--- src/rtl/mips_multicycle_ctrl_if.sv ---
// mips_multicycle_ctrl_if: controller bus; master=controller drives selects/enables/status, reads opcode/zero/mem_ready
interface mips_multicycle_ctrl_if #(parameter int CNT_W = 32);
  logic [5:0] opcode;
  logic zero;
  logic mem_ready;
  logic pc_write;
  logic pc_write_cond;
  logic iord;
  logic mem_read;
  logic mem_write;
  logic ir_write;
  logic reg_dst;
  logic mem_to_reg;
  logic reg_write;
  logic alu_src_a;
  logic [1:0] alu_src_b;
  logic [1:0] alu_op;
  logic [1:0] pc_src;
  logic illegal_op;
  logic [CNT_W-1:0] instr_count;
  logic [3:0] state;
  modport master(
    input opcode, zero, mem_ready,
    output pc_write, pc_write_cond, iord, mem_read, mem_write, ir_write, reg_dst, mem_to_reg,
    reg_write, alu_src_a, alu_src_b, alu_op, pc_src, illegal_op, instr_count, state
  );
  modport slave(
    output opcode, zero, mem_ready,
    input pc_write, pc_write_cond, iord, mem_read, mem_write, ir_write, reg_dst, mem_to_reg,
    reg_write, alu_src_a, alu_src_b, alu_op, pc_src, illegal_op, instr_count, state
  );
endinterface

--- src/rtl/mips_multicycle_ctrl.sv ---
// mips_multicycle_ctrl: multi-cycle Mini-MIPS control FSM; ports clock, reset (async high), bus (master: datapath controls, illegal_op, instr_count, state)
module mips_multicycle_ctrl #(parameter int CNT_W = 32) (
  input logic clock,
  input logic reset,
  mips_multicycle_ctrl_if.master bus
);
  localparam logic [3:0] FETCH = 4'd0, DECODE = 4'd1, MEMADR = 4'd2, MEMRD = 4'd3, MEMWB = 4'd4, MEMWR = 4'd5,
    EXEC = 4'd6, ALUWB = 4'd7, BRANCH = 4'd8, JUMP = 4'd9, ADDIEX = 4'd10, ADDIWB = 4'd11;
  localparam logic [5:0] OP_R = 6'b000000, OP_LW = 6'b100011, OP_SW = 6'b101011, OP_BEQ = 6'b000100,
    OP_J = 6'b000010, OP_ADDI = 6'b001000;
  logic [3:0] state_q, state_d;
  logic [CNT_W-1:0] cnt_q, cnt_d;
  logic retire, illegal, run;
  logic [5:0] op;
  assign op = bus.opcode;
  always_comb begin
    state_d = FETCH;
    retire = 1'b0;
    illegal = 1'b0;
    case (state_q)
      FETCH: state_d = bus.mem_ready ? DECODE : FETCH;
      DECODE: begin
        state_d = op == OP_R ? EXEC : (op == OP_LW || op == OP_SW) ? MEMADR : op == OP_BEQ ? BRANCH :
                  op == OP_J ? JUMP : op == OP_ADDI ? ADDIEX : FETCH;
        illegal = state_d == FETCH;
      end
      MEMADR: state_d = op == OP_SW ? MEMWR : MEMRD;
      MEMRD: state_d = bus.mem_ready ? MEMWB : MEMRD;
      MEMWR: begin
        state_d = bus.mem_ready ? FETCH : MEMWR;
        retire = bus.mem_ready;
      end
      EXEC: state_d = ALUWB;
      ADDIEX: state_d = ADDIWB;
      MEMWB, ALUWB, BRANCH, JUMP, ADDIWB: retire = 1'b1;
      default: state_d = FETCH;
    endcase
    cnt_d = cnt_q + CNT_W'(retire);
  end
  always_ff @(posedge clock or posedge reset)
    if (reset) begin
      state_q <= FETCH;
      cnt_q <= '0;
    end else begin
      state_q <= state_d;
      cnt_q <= cnt_d;
    end
  assign run = ~reset;
  assign bus.mem_read = run & (state_q == FETCH || state_q == MEMRD);
  assign bus.mem_write = run & (state_q == MEMWR);
  assign bus.iord = run & (state_q == MEMRD || state_q == MEMWR);
  assign bus.ir_write = run & (state_q == FETCH) & bus.mem_ready;
  assign bus.pc_write = run & ((state_q == FETCH & bus.mem_ready) | (state_q == JUMP));
  assign bus.pc_write_cond = run & (state_q == BRANCH);
  assign bus.reg_dst = run & (state_q == ALUWB);
  assign bus.mem_to_reg = run & (state_q == MEMWB);
  assign bus.reg_write = run & (state_q == MEMWB || state_q == ALUWB || state_q == ADDIWB);
  assign bus.alu_src_a = run & (state_q == MEMADR || state_q == EXEC || state_q == BRANCH || state_q == ADDIEX);
  assign bus.alu_src_b = !run ? 2'd0 : state_q == FETCH ? 2'd1 : state_q == DECODE ? 2'd3 :
                         (state_q == MEMADR || state_q == ADDIEX) ? 2'd2 : 2'd0;
  assign bus.alu_op = !run ? 2'd0 : state_q == BRANCH ? 2'd1 : state_q == EXEC ? 2'd2 : 2'd0;
  assign bus.pc_src = !run ? 2'd0 : state_q == BRANCH ? 2'd1 : state_q == JUMP ? 2'd2 : 2'd0;
  assign bus.illegal_op = run & illegal;
  assign bus.instr_count = cnt_q;
  assign bus.state = state_q;
endmodule
--- src/flat_wrapper.sv ---
// flat-port wrapper written by rule: the top's interface ports become plain ports
module mips_multicycle_ctrl_flat 
#(parameter int CNT_W = 32)
  (clock, reset, bus_opcode, bus_zero, bus_mem_ready, bus_pc_write, bus_pc_write_cond, bus_iord, bus_mem_read, bus_mem_write, bus_ir_write, bus_reg_dst, bus_mem_to_reg, bus_reg_write, bus_alu_src_a, bus_alu_src_b, bus_alu_op, bus_pc_src, bus_illegal_op, bus_instr_count, bus_state);
  mips_multicycle_ctrl_if #(.CNT_W(CNT_W)) bus_i ();
  input logic clock;
  input logic reset;
  input wire logic [$bits(bus_i.opcode)-1:0] bus_opcode;
  input wire logic [$bits(bus_i.zero)-1:0] bus_zero;
  input wire logic [$bits(bus_i.mem_ready)-1:0] bus_mem_ready;
  output wire logic [$bits(bus_i.pc_write)-1:0] bus_pc_write;
  output wire logic [$bits(bus_i.pc_write_cond)-1:0] bus_pc_write_cond;
  output wire logic [$bits(bus_i.iord)-1:0] bus_iord;
  output wire logic [$bits(bus_i.mem_read)-1:0] bus_mem_read;
  output wire logic [$bits(bus_i.mem_write)-1:0] bus_mem_write;
  output wire logic [$bits(bus_i.ir_write)-1:0] bus_ir_write;
  output wire logic [$bits(bus_i.reg_dst)-1:0] bus_reg_dst;
  output wire logic [$bits(bus_i.mem_to_reg)-1:0] bus_mem_to_reg;
  output wire logic [$bits(bus_i.reg_write)-1:0] bus_reg_write;
  output wire logic [$bits(bus_i.alu_src_a)-1:0] bus_alu_src_a;
  output wire logic [$bits(bus_i.alu_src_b)-1:0] bus_alu_src_b;
  output wire logic [$bits(bus_i.alu_op)-1:0] bus_alu_op;
  output wire logic [$bits(bus_i.pc_src)-1:0] bus_pc_src;
  output wire logic [$bits(bus_i.illegal_op)-1:0] bus_illegal_op;
  output wire logic [$bits(bus_i.instr_count)-1:0] bus_instr_count;
  output wire logic [$bits(bus_i.state)-1:0] bus_state;
  assign bus_i.opcode = bus_opcode;
  assign bus_i.zero = bus_zero;
  assign bus_i.mem_ready = bus_mem_ready;
  assign bus_pc_write = bus_i.pc_write;
  assign bus_pc_write_cond = bus_i.pc_write_cond;
  assign bus_iord = bus_i.iord;
  assign bus_mem_read = bus_i.mem_read;
  assign bus_mem_write = bus_i.mem_write;
  assign bus_ir_write = bus_i.ir_write;
  assign bus_reg_dst = bus_i.reg_dst;
  assign bus_mem_to_reg = bus_i.mem_to_reg;
  assign bus_reg_write = bus_i.reg_write;
  assign bus_alu_src_a = bus_i.alu_src_a;
  assign bus_alu_src_b = bus_i.alu_src_b;
  assign bus_alu_op = bus_i.alu_op;
  assign bus_pc_src = bus_i.pc_src;
  assign bus_illegal_op = bus_i.illegal_op;
  assign bus_instr_count = bus_i.instr_count;
  assign bus_state = bus_i.state;
  mips_multicycle_ctrl #(.CNT_W(CNT_W)) u_core (.clock(clock), .reset(reset), .bus(bus_i));
endmodule
--- config.mk ---
export PLATFORM = ihp-sg13g2
export DESIGN_NAME = mips_multicycle_ctrl_flat
export DESIGN_NICKNAME = d
export VERILOG_FILES = /design/src/rtl/mips_multicycle_ctrl_if.sv /design/src/rtl/mips_multicycle_ctrl.sv /design/src/flat_wrapper.sv
export SDC_FILE = /design/constraint.sdc
export NUM_CORES = 1
export LEC_CHECK = 0
export BUFFER_PORTS_ARGS = -buffer_cell sg13g2_buf_2
export CORE_ASPECT_RATIO = 1.1
export CORE_UTILIZATION = 48
export DETAILED_ROUTE_END_ITERATION = 10
export PLACE_DENSITY = 0.81
export SKIP_LAST_GASP = 1
export SLEW_MARGIN = 10
export SYNTH_ARGS = -nofsm -noshare
export SYNTH_HDL_FRONTEND = slang
export SYNTH_SLANG_ARGS = --single-unit
--- constraint.sdc ---
create_clock -name clock -period 1.4 [get_ports clock]
set_clock_uncertainty 0.05 [all_clocks]
set_input_delay 0.28 -clock clock [delete_from_list [all_inputs] [get_ports clock]]
set_output_delay 0.28 -clock clock [all_outputs]
set_load 0.02 [all_outputs]
# Word level (Yosys, flattened, before mapping)
# Cells that the tools add are included.
[totals] regBits=36 in_bits=10 output_inout_bits=53
[classes] n_addsub=1 n_eq_ne=16 mux=22 n_bitwise=15 n_reduce_logical=13
[op_table] op="adder 32 x 1 -> 32 bit" n=1
[op_table] op="one-hot mux 4 bit (7 select lines)" n=1
[op_table] op="two-way mux 2 bit" n=10
[op_table] op="two-way mux 4 bit" n=5
[op_table] op="equality test 4 x 3 -> 1 bit (second input constant)" n=4
[op_table] op="equality test 4 bit (second input constant)" n=4
[op_table] op="AND 1 bit" n=13
[op_table] op="equality test 6 bit (second input constant)" n=2
[op_table] op="logical OR 1 bit" n=9
[op_table] op="two-way mux 3 bit" n=3
[op_table] op="equality test 4 x 2 -> 1 bit (second input constant)" n=2
[op_table] op="zero test 4 bit" n=2
[op_table] op="equality test 6 x 2 -> 1 bit (second input constant)" n=1
[op_table] op="equality test 6 x 3 -> 1 bit (second input constant)" n=1
[op_table] op="equality test 6 x 4 -> 1 bit (second input constant)" n=1
[op_table] op="zero test 6 bit" n=1
[op_table] op="OR reduction 5 bit" n=1
[op_table] op="equality test 4 x 1 -> 1 bit (second input constant)" n=1
[op_table] op="two-way mux 1 bit" n=2
[op_table] op="one-hot mux 1 bit (2 select lines)" n=1
[op_table] op="inverter 1 bit" n=1
[op_table] op="OR 1 bit" n=1

# Depth between registers and ports, before layout
# Gate-level depths: netlist of the first run.
[logic_depth] word_depth=9 ltp_mapped=8 depth_no_buf=5

# Worst setup path after synthesis of the first run
# Ideal clock, no wire load.
[synth_timing] path_type="in2out" from="input reset" to="output bus_mem_to_reg" arrival_time_ps=1321 setup_slack_ps=-251 stages=3 path_cell_list="inv_1 > nand2_1 > nor3_1"
[synth_between] elab_chain_len=2
[synth_lines] item="from (decl)" line="flat_wrapper.sv:7" source="input logic reset;"
[synth_lines] item="inverter 1 bit" line="mips_multicycle_ctrl.sv:48" source="assign run = ~reset;"
[synth_lines] item="AND 1 bit" line="mips_multicycle_ctrl.sv:56" source="assign bus.mem_to_reg = run & (state_q == MEMWB);"
[synth_lines] item="to (decl)" line="flat_wrapper.sv:18" source="output wire logic [$bits(bus_i.mem_to_reg)-1:0] bus_mem_to_reg;"
# Every way passes these cells.

# Worst setup path after layout of the first run
[layout_timing] from="register u_core.state_q[0] (netlist: u_core.bus.state[0])" to="output bus_illegal_op"
[layout_between] elab_chain_len=3
[layout_lines] item="from (decl)" line="mips_multicycle_ctrl.sv:11" source="logic [3:0] state_q, state_d;"
[layout_lines] item="from (signal assigned)" line="mips_multicycle_ctrl.sv:45" source="state_q <= state_d;"
[layout_lines] item="equality test 4 x 1 -> 1 bit" line="mips_multicycle_ctrl.sv:20" source="case (state_q)"
[layout_lines] item="two-way mux 1 bit" line="mips_multicycle_ctrl.sv:20"
[layout_lines] item="AND 1 bit" line="mips_multicycle_ctrl.sv:63" source="assign bus.illegal_op = run & illegal;"
[layout_lines] item="to (decl)" line="flat_wrapper.sv:24" source="output wire logic [$bits(bus_i.illegal_op)-1:0] bus_illegal_op;"
# Every way passes these cells.

==> results of run 1 <==
## per-stage QoR
step	power [µW]	worst slack (ps)	setup TNS (ps)	cells	hold WS, ps
finish	2440	91.8	0	304	227
global route	2550	-24.2	-25.8	304	245
global placement	1960	48.7	0	288	215
CTS	2450	-3.64	-3.64	301	230
floorplan	1780	33.4	0	213	266
detailed placement	1970	5.50	0	288	220
## critical path, delay by kind of cell, from the launching register on
| family | cells | cell delay (ps) |
|---|---|---|
| buffers and inverters | 2 | 240 |
| AND/OR/NAND/NOR | 3 | 310 |
| flip-flops | 1 | 220 |
## final cells by class
class                   count  share of cell area
flip-flops and latches     36               0.400
multi-input cells         157               0.378
repair buffers             87               0.173
clock buffers               9              0.0296
inverters                  11              0.0140
clock inverters             4             0.00493
## cell usage after synthesis (2+ instances only)
library cell / number
xor2_1: 15
nand2b_1: 3
buf_1: 5
inv_1: 11
buf_8: 2
nand4_1: 9
dfrbpq_1: 36
a22oi_1: 2
nor2_1: 25
nor3_1: 17
a21oi_1: 4
nor2b_1: 4
or2_1: 3
o21ai_1: 8
xnor2_1: 20
nand2_1: 18
and4_1: 4
and3_1: 3
and2_1: 3
nor4_1: 5
nand3_1: 8
## sequential cells by signal (all words and copies together) (netlist names)
signal,cells
u_core.bus.instr_count,32
u_core.bus.state,4
## cell families after synthesis
logic type	synth area share
AND/OR/NAND/NOR	0.271
flip-flops	0.495
XOR/XNOR	0.143
buffers and inverters	0.0468
AO/OA/AOI/OAI	0.0443
## path summary, 6_finish.rpt
check,startpoint,endpoint,slack (ps),cells past startpoint
worst max register to register,u_core.bus.instr_count[4]$_DFF_PP0_,u_core.bus.instr_count[20]$_DFF_PP0_,110,7
worst min register to register,u_core.bus.instr_count[31]$_DFF_PP0_,u_core.bus.instr_count[31]$_DFF_PP0_,230,1
worst min-delay path,u_core.bus.instr_count[31]$_DFF_PP0_,u_core.bus.instr_count[31]$_DFF_PP0_,230,1
worst max-delay path,u_core.bus.state[0]$_DFF_PP0_,bus_illegal_op,90,5
max in group asynchronous,reset,u_core.bus.instr_count[4]$_DFF_PP0_,470,4
min in group asynchronous,reset,u_core.bus.state[0]$_DFF_PP0_,300,2
## timing repair
| item | CTS | global route |
|---|---|---|
| pin swaps | 0 | 2 |
| setup buffers | 0 | 3 |
| endpoints found under the setup margin | 2 | 21 |
| gates resized for setup | 2 | 14 |
## power by group through the flow
stage	logic, µW	registers (µW)	clock network [µW]
6_report	488	1490	468
5_1_grt	533	1490	525
4_1_cts	477	1490	485
3_5_place_dp	473	1500	0
3_3_place_gp	462	1500	0
2_1_floorplan	235	1540	0
## per-layer routing
layer   track usage  vias to the layer above  routed length [µm]
Metal5            0                        -                   0
Metal2        0.176                      748                3760
Metal3       0.0957                       51                2840
Metal4            0                        0                 293
Metal1            -                      928                   -
==> results by group, run 1 <==
Clock tree
  – Worst-skew pair later-pin latency: 210 ps
  – Clock root buffer: buf_4
  – Hold-fix buffer count after cts: 0
  – Clk sink count: 36
  – Total number of H-tree levels: 3
  – Clock buffer depth: 2
  – Clk slew on worst S/H paths: 40 ps
  – TritonCTS Buffers: 9
  – CTS tree: done

Critical path
  – Slowest stage delay, CP: 220 ps
  – Critical path startpoint category: flip-flop
  – Crit path capture type: primary output
  – Setup CP Type: reg -> out
  – Slowest cell on crit path: dfrbpq_1
  – Critical path arrival: 980 ps
  – Crit path cell chain: nor2b_1, buf_1, nand2_1, nor3_1, buf_2
  – Critical path data required time: 1070 ps
  – Crit-path max FO: 5

Finish
  – Fillcell total: 377
  – Commonest non-fill, non-tap cell in the layout: buf_2
  – Layout cell share with drive strength beyond 1: 0.303
  – Most frequent cells in the layout: buf_2 (66), dfrbpq_1 (34), nor2_1 (22)
  – Final instance area: 0.00442 mm²
  – Core Util, Final: 0.623
  – FF+latch area: 0.00177 mm²
  – Inserted Diodes: 0
  – Synth-to-layout area growth: 24.0%
  – Multi-input gate area in the final layout: 0.00167 mm²
  – Nets@finish: 312

Power and ir drop
  – Peak supply drop: 4.65 mV
  – Sequential power share: 0.609
  – Power Internal: 1880 µW
  – Static leakage: 0.190 µW
  – Psw: 562 µW
  – Clock share of power: 0.191
  – Part of the power in combinational logic: 0.200
  – Sw frac: 0.230
  – Total power divided by cell area: 553 mW/mm²

Route
  – Vias/cell: 5.68
  – Vias: 1,727
  – DRC errors left: 0
  – Post-DRT Antenna Nets: 0
  – DR pass1 iterations: 4
  – DR WL/cell: 22.7 µm
  – Initial drt markers: 127
  – WL final: 6.89 mm

Timing
  – Final Slew Violations: 0
  – Worst-Margin Slew: 241 ps
  – Max-fanout violation count: 0
  – Min cycle time layout: 1310 ps
  – Final setup violation count: 0
  – RSZ-0062 raised after global routing: yes
  – FMAX: 764 MHz
  – Final Hold Fails: 0
  – Max transition margin: 0.904
  – Crit share post-route: 0.934

Synthesis
  – Dominant cells by area after synthesis: dfrbpq_1 (49%), xnor2_1 (8.1%), xor2_1 (6.1%)
  – Unique cell type count in the Yosys netlist: 29
  – Synthesized area: 0.00356 mm²
  – Yosys top cell by area: dfrbpq_1
  – Synth warn: 1
  – Seq cells post-synth: 36
  – Commonest register cell after synthesis: dfrbpq_1
  – Mean Syn Cell Area: 16.7 µm²
  – Synth Instances: 213
  – Top cell type's share of synthesized area: 0.495
  – Syn nets: 223
  – Seq/Total Area, Yosys: 0.495

Die
  – Row count: 23
  – Die area: 0.0147 mm²
  – Initial Util: 0.502
  – Core area: 0.00709 mm²
  – I/O pin count: 63
  – Die Ht: 125 µm
  – Die span in x: 117 µm
  – Tap cells: 0

GRT
  – Global-route wire length before repair: 10.7 mm
  – Initial antenna violation count: 0
  – Largest net degree at the start of global routing: 9
  – Number of global-route vias before repair: 1,711
  – GRT Overall Usage: 0.0651
  – Grt total ovfl: 0

Place
  – DPL Wire Length: 5.49 mm
  – Area after DPL: 0.00419 mm²
  – Input/output buffers: 61
  – Routability congestion estimate: 0.537

Run
  – Max Cap Violations: 0

Worst hold path
  – Worst min-delay path class: reg -> reg

Status
  – Outcome: complete, no violations
No activity file was read; power rests on OpenSTA's default activity.
==> run 2: changes to the inputs <==
--- a/config.mk
+++ b/config.mk
@@ -7,9 +7,10 @@
 export LEC_CHECK = 0
 export BUFFER_PORTS_ARGS = -buffer_cell sg13g2_buf_2
 export CORE_ASPECT_RATIO = 1.1
-export CORE_UTILIZATION = 48
+export CORE_MARGIN = 25
+export CORE_UTILIZATION = 45
 export DETAILED_ROUTE_END_ITERATION = 10
-export PLACE_DENSITY = 0.81
+export PLACE_DENSITY = 0.77
 export SKIP_LAST_GASP = 1
 export SLEW_MARGIN = 10
 export SYNTH_ARGS = -nofsm -noshare
==> run 2 against run 1 <==
Hold slack worse by 5.7 ps. Maximum frequency is 2.6% lower. First-iteration DRC count is 11% lower. Setup slack worse by 35 ps. Register-to-register slack worse by 50 ps. Total power is 1.4% higher. Clock-buffer cell count stayed put. Sequential share of layout area is 0.83 points lower. Sequential cell count stayed put. Via count is 0.69% higher. Core utilization is 2.9 points lower. Design area is 2.4% higher.
==> results by group, run 2 (synthesis gave the netlist of run 1 again) <==
Status
  – Outcome: complete, no violations (unchanged)

Finish
  – Multi-input gate area in the final layout: 0.00168 mm² (was 0.00167 mm²)
  – Layout cell share with drive strength beyond 1: 0.318 (was 0.303)
  – Nets@finish: 319 (was 312)
  – Non-filler cells, final: 311 (was 304)
  – Final instance area: 0.00453 mm² (was 0.00442 mm²)
  – Commonest non-fill, non-tap cell in the layout: buf_2 (unchanged)
  – Inserted Diodes: 0 (unchanged)
  – Synth-to-layout area growth: 27.0% (was 24.0%)
  – Fillcell total: 423 (was 377)
  – FF+latch area: 0.00177 mm² (about the same)
  – Max FFs per register: 32 (unchanged)
  – Core Util, Final: 0.594 (was 0.623)
  – Most frequent cells in the layout: buf_2 (64), dfrbpq_1 (31), buf_1 (24) (was buf_2 (66), dfrbpq_1 (34), nor2_1 (22))

GRT
  – Initial antenna violation count: 0 (unchanged)
  – Number of global-route vias before repair: 1,718 (was 1,711)
  – Grt total ovfl: 0 (unchanged)
  – Global-route wire length before repair: 11.0 mm (was 10.7 mm)
  – Largest net degree at the start of global routing: 9 (unchanged)
  – GRT Overall Usage: 0.0522 (was 0.0651)

Power and ir drop
  – Part of the power in combinational logic: 0.211 (was 0.200)
  – Power, Total: 2480 µW (was 2440 µW)
  – Power Internal: 1900 µW (was 1880 µW)
  – Sequential power share: 0.601 (was 0.609)
  – Sw frac: 0.231 (was 0.230)
  – Clock share of power: 0.187 (was 0.191)
  – Static leakage: 0.216 µW (was 0.190 µW)
  – Psw: 573 µW (was 562 µW)
  – Peak supply drop: 5.13 mV (was 4.65 mV)
  – Total power divided by cell area: 548 mW/mm² (was 553 mW/mm²)

Clock tree
  – Hold-fix buffer count after cts: 0 (unchanged)
  – Clock buffer depth: 2 (unchanged)
  – TritonCTS Buffers: 9 (unchanged)
  – CTS tree: done (unchanged)
  – Worst-skew pair later-pin latency: 220 ps (was 210 ps)
  – Clk slew on worst S/H paths: 40 ps (about the same)
  – Clock root buffer: buf_4 (unchanged)
  – Clk sink count: 36 (unchanged)
  – Total number of H-tree levels: 3 (unchanged)

Die
  – Tap cells: 0 (unchanged)
  – Die area: 0.0193 mm² (was 0.0147 mm²)
  – Initial Util: 0.468 (was 0.502)
  – Row count: 24 (was 23)
  – Core area: 0.00762 mm² (was 0.00709 mm²)
  – I/O pin count: 63 (unchanged)
  – Die span in x: 135 µm (was 117 µm)
  – Die Ht: 143 µm (was 125 µm)

Route
  – WL final: 7.57 mm (was 6.89 mm)
  – DRC errors left: 0 (unchanged)
  – DR WL/cell: 24.4 µm (was 22.7 µm)
  – Vias/cell: 5.59 (was 5.68)
  – Post-DRT Antenna Nets: 0 (unchanged)
  – Initial drt markers: 113 (was 127)
  – DR pass1 iterations: 4 (unchanged)
  – Vias: 1,739 (was 1,727)

Critical path
  – Critical path startpoint category: flip-flop (unchanged)
  – Crit path capture type: primary output (unchanged)
  – Critical path arrival: 1010 ps (was 980 ps)
  – Critical path data required time: 1070 ps (about the same)
  – Crit-path max FO: 4 (was 5)
  – Setup CP Type: reg -> out (unchanged)

Run
  – Max Cap Violations: 0 (unchanged)

Place
  – Worst slack, placed: 44.5 ps (was 5.50 ps)
  – Dpl cells: 286 (was 288)
  – Area after DPL: 0.00417 mm² (was 0.00419 mm²)
  – DPL Wire Length: 5.91 mm (was 5.49 mm)
  – Routability congestion estimate: 0.547 (was 0.537)
  – Input/output buffers: 61 (unchanged)

Timing
  – Worst-Margin Slew: 229 ps (was 241 ps)
  – Crit share post-route: 0.960 (was 0.934)
  – Max transition margin: 0.909 (was 0.904)
  – Max-fanout violation count: 0 (unchanged)
  – Worst setup margin: 56.4 ps (was 91.8 ps)
  – Final setup violation count: 0 (unchanged)
  – RSZ-0062 raised after global routing: yes (unchanged)
  – FMAX: 744 MHz (was 764 MHz)
  – Final Slew Violations: 0 (unchanged)
  – Min cycle time layout: 1340 ps (was 1310 ps)
  – Final Hold Fails: 0 (unchanged)

Worst hold path
  – Worst min-delay path class: reg -> reg (unchanged)
==> run 2: cell count changes in the layout (fill, tap and decap cells not counted), sizes merged <==
cell  delta
buf      +7
==> run 2: path summary, 6_finish.rpt <==
check | startpoint | endpoint | slack (ps) | cells after the start
hold reg to reg | u_core.bus.instr_count[31]$_DFF_PP0_ | u_core.bus.instr_count[31]$_DFF_PP0_ | 220 | 1
max in group asynchronous | reset | u_core.bus.instr_count[29]$_DFF_PP0_ | 440 | 4
min in group asynchronous | reset | u_core.bus.instr_count[16]$_DFF_PP0_ | 360 | 2
setup / recovery | u_core.bus.state[3]$_DFF_PP0_ | bus_pc_write | 60 | 6
setup reg to reg | u_core.bus.instr_count[4]$_DFF_PP0_ | u_core.bus.instr_count[29]$_DFF_PP0_ | 60 | 7
hold / removal | u_core.bus.instr_count[31]$_DFF_PP0_ | u_core.bus.instr_count[31]$_DFF_PP0_ | 220 | 1
==> run 2: critical path: stages, from the launching register on <==
cell	delay, ps
dfrbpq_2	200
buf_8	80
or2_1	120
nor2_2	70
and3_1	140
or2_1	90
buf_8	80
==> run 2: repair_timing <==
item                                    CTS  global route
resized for setup                         5            23
endpoints found under the setup margin    8            28
pin swaps                                 0             8
setup buffers                             1            11
==> run 2: power by group through the flow <==
stage               clock network [µW]  registers [µW]  logic (µW)
global route                       527            1490         572
CTS                                480            1490         481
finish                             464            1490         524
global placement                     0            1500         468
detailed placement                   0            1500         469
floorplan                            0            1540         235
==> run 2: per-layer routing <==
metal / up-vias / track usage / routed length, µm
Metal1: 943 / - / -
Metal2: 774 / 0.133 / 4360
Metal3: 22 / 0.0819 / 3150
Metal4: 0 / 0 / 66
Metal5: - / 0 / 0
==> run 2: layout make-up <==
type / instances / area share
Clock buffer: 9 / 0.0289
Clock inverter: 4 / 0.00481
Inverter: 11 / 0.0136
Multi-Input combinational cell: 157 / 0.371
Sequential cell: 36 / 0.392
Timing Repair Buffer: 94 / 0.190
==> run 2: per-stage QoR <==
| step | setup TNS, ps | hold WS [ps] |
|---|---|---|
| floorplan | 0 | 266 |
| global placement | 0 | 215 |
| detailed placement | 0 | 224 |
| CTS | -24.9 | 234 |
| global route | -113 | 234 |
| finish | 0 | 221 |
==> run 3: changes to the inputs <==
--- a/config.mk
+++ b/config.mk
@@ -10,7 +10,7 @@
 export CORE_MARGIN = 25
 export CORE_UTILIZATION = 45
 export DETAILED_ROUTE_END_ITERATION = 10
-export PLACE_DENSITY = 0.77
+export PLACE_DENSITY = 0.74
 export SKIP_LAST_GASP = 1
 export SLEW_MARGIN = 10
 export SYNTH_ARGS = -nofsm -noshare
==> constraint.sdc (replaced) <==
create_clock -name clock -period 1.5 [get_ports clock]
set_clock_uncertainty 0.05 [all_clocks]
set_input_delay 0.3 -clock clock [delete_from_list [all_inputs] [get_ports clock]]
set_output_delay 0.3 -clock clock [all_outputs]
set_load 0.02 [all_outputs]
==> run 3 against run 2 <==
First-iteration DRC count fell by 14%. Global-route usage barely moved. Hold slack improved by 11 ps. Critical endpoint is now bus_mem_to_reg. Design area fell by 3.8%. Via count fell by 4.1%. Critical path type unchanged. Critical path depth did not move. Die area did not move. Clock-buffer cell count did not move. Clock power fell by 4.5%.
==> results by group, run 3 (synthesis gave the netlist of run 1 again) <==
Timing
  – Final Slew Violations: 0 (unchanged)
  – Max transition margin: 0.908 (was 0.909)
  – Final Hold Fails: 0 (unchanged)
  – FMAX: 712 MHz
  – Hold WS: 232 ps (was 221 ps)
  – Total Neg Setup Slack: 0 ps (unchanged)
  – Min cycle time layout: 1410 ps
  – Worst-Margin Slew: 230 ps (was 229 ps)
  – Final setup violation count: 0 (unchanged)
  – Crit share post-route: 0.937
  – Worst setup margin: 94.9 ps (was 56.4 ps)
  – Max-fanout violation count: 0 (unchanged)

Route
  – DR pass1 iterations: 4 (unchanged)
  – DR WL/cell: 24.0 µm (was 24.4 µm)
  – Metal3 routed WL: 3.03 mm (was 3.15 mm)
  – WL final: 7.14 mm (was 7.57 mm)
  – DRT Metal2 WL: 4.01 mm (was 4.36 mm)
  – Post-DRT Antenna Nets: 0 (unchanged)
  – Metal4 routed WL: 99 µm (was 66 µm)
  – Vias/cell: 5.60 (was 5.59)
  – DRC errors left: 0 (unchanged)
  – Vias: 1,668 (was 1,739)
  – Initial drt markers: 97 (was 113)

Critical path
  – Slowest stage delay, CP: 240 ps (was 200 ps)
  – Critical path startpoint category: flip-flop (unchanged)
  – Crit-path max FO: 7 (was 4)
  – Slowest cell on crit path: dfrbpq_2 (unchanged)
  – Critical path arrival: 1060 ps (was 1010 ps)
  – Setup CP Type: reg -> out (unchanged)
  – Worst reg-to-reg path cell count: 7 (unchanged)
  – Crit path capture type: primary output (unchanged)
  – Reg2reg start: u_core.bus.instr_count[2]$_DFF_PP0_ (was u_core.bus.instr_count[4]$_DFF_PP0_)
  – Worst r2r dst: u_core.bus.instr_count[20]$_DFF_PP0_ (was u_core.bus.instr_count[29]$_DFF_PP0_)
  – Critical path data required time: 1150 ps (was 1070 ps)
  – Reg2reg setup slack: 130 ps (was 60 ps)
  – Crit path cell chain: inv_1, buf_1, nor2_1, nand2_2, nor3_1, buf_2 (was buf_8, or2_1, nor2_2, and3_1, or2_1, buf_8)

Die
  – I/O pin count: 63 (unchanged)
  – Initial Util: 0.468 (unchanged)
  – Tap cells: 0 (unchanged)
  – Die span in x: 135 µm (unchanged)
  – Row count: 24 (unchanged)
  – Die Ht: 143 µm (unchanged)
  – Die area: 0.0193 mm² (unchanged)
  – Core area: 0.00762 mm² (unchanged)

Power and ir drop
  – Static leakage: 0.228 µW (was 0.216 µW)
  – Power Internal: 1750 µW (was 1900 µW)
  – Psw: 521 µW (was 573 µW)
  – Sequential power share: 0.613 (was 0.601)
  – Peak supply drop: 3.79 mV (was 5.13 mV)
  – Sw frac: 0.230 (was 0.231)
  – Total power divided by cell area: 521 mW/mm² (was 548 mW/mm²)
  – Part of the power in combinational logic: 0.192 (was 0.211)
  – Clock share of power: 0.195 (was 0.187)

Finish
  – Most frequent cells in the layout: buf_2 (64), dfrbpq_1 (34), nor2_1 (24) (was buf_2 (64), dfrbpq_1 (31), buf_1 (24))
  – FF+latch area: 0.00177 mm² (about the same)
  – Fillcell total: 415 (was 423)
  – Layout cell share with drive strength beyond 1: 0.289 (was 0.318)
  – Nets@finish: 306 (was 319)
  – Synth-to-layout area growth: 22.1% (was 27.0%)
  – Max FFs per register: 32 (unchanged)
  – Multi-input gate area in the final layout: 0.00165 mm² (was 0.00168 mm²)
  – Non-filler cells, final: 298 (was 311)
  – Commonest non-fill, non-tap cell in the layout: buf_2 (unchanged)
  – Inserted Diodes: 0 (unchanged)

Clock tree
  – Clock buffer depth: 2 (unchanged)
  – Worst-skew pair later-pin latency: 220 ps (about the same)
  – Clock root buffer: buf_4 (unchanged)
  – Hold-fix buffer count after cts: 0 (unchanged)
  – Total number of H-tree levels: 3 (unchanged)
  – Clk slew on worst S/H paths: 40 ps (about the same)
  – CTS tree: done (unchanged)
  – TritonCTS Buffers: 9 (unchanged)
  – Clk sink count: 36 (unchanged)

Worst hold path
  – Worst min-delay path class: reg -> reg (unchanged)
  – Cells on Worst Hold Path: 1 (unchanged)
  – Hold EP: u_core.bus.instr_count[31]$_DFF_PP0_ (unchanged)
  – Hold_sp: u_core.bus.instr_count[31]$_DFF_PP0_ (unchanged)

Place
  – Worst slack, placed: 82.2 ps (was 44.5 ps)
  – Dpl cells: 283 (was 286)
  – DPL Wire Length: 5.71 mm (was 5.91 mm)
  – Input/output buffers: 61 (unchanged)
  – Routability congestion estimate: 0.529 (was 0.547)

Run
  – Max Cap Violations: 0 (unchanged)

Status
  – Outcome: complete, no violations (unchanged)

GRT
  – Largest net degree at the start of global routing: 9 (unchanged)
  – GRT Overall Usage: 0.0520 (was 0.0522)
  – Number of global-route vias before repair: 1,651 (was 1,718)
  – Global-route wire length before repair: 11.0 mm (about the same)
  – Initial antenna violation count: 0 (unchanged)
  – Grt total ovfl: 0 (unchanged)
run 3: repair_timing:
| item | CTS | global route |
|---|---|---|
| endpoints found under the setup margin | 2 | 14 |
| resized for setup | 2 | 9 |
| hold endpoints to repair | 0 | 0 |
| setup buffers | 0 | 2 |
run 3: power groups by stage:
stage | Clock, µW | Sequential [µW] | Combinational, µW
2_1_floorplan | 0 | 1440 | 219
3_3_place_gp | 0 | 1400 | 422
3_5_place_dp | 0 | 1410 | 424
4_1_cts | 462 | 1390 | 426
5_1_grt | 506 | 1400 | 477
6_report | 443 | 1390 | 436
run 3: layer usage:
| metal | share of wire | GRT usage |
|---|---|---|
| Metal2 | 0.56 | 0.139 |
| Metal3 | 0.42 | 0.0767 |
| Metal4 | 0.014 | 0 |
| Metal5 | 0 | 0 |
run 3: worst max-delay path: cells and delay by family (launching register included):
| kind | cells | cell delay [ps] |
|---|---|---|
| AND/OR/NAND/NOR | 3 | 310 |
| flip-flops | 1 | 240 |
| buffers and inverters | 3 | 290 |
run 3: worst max path at each step:
stage | start | endpoint | slack (ps)
floorplan | u_core.bus.state[2]$_DFF_PP0_ | bus_alu_op[0] | 110
CTS | u_core.bus.state[2]$_DFF_PP0_ | bus_mem_to_reg | 9
finish | u_core.bus.state[2]$_DFF_PP0_ | bus_mem_to_reg | 90
global route | u_core.bus.state[2]$_DFF_PP0_ | bus_mem_to_reg | -7
global placement | bus_mem_ready | u_core.bus.instr_count[18]$_DFF_PP0_ | 130
detailed placement | bus_mem_ready | u_core.bus.instr_count[20]$_DFF_PP0_ | 80
run 3: stage by stage:
step                      power, µW  cell area (µm²)   util
final                          2270             4350  0.571
after detailed placement       1830             4150  0.545
after floorplan                1660             3570      -
after global placement         1830             4150  0.545
after CTS                      2280             4310  0.566
after global routing           2380             4350  0.571
run 3: area by class of cell:
class,count,share of cell area
clock inverters,4,0.00500
flip-flops and latches,36,0.406
clock buffers,9,0.0300
multi-input cells,157,0.380
inverters,11,0.0142
repair buffers,81,0.165
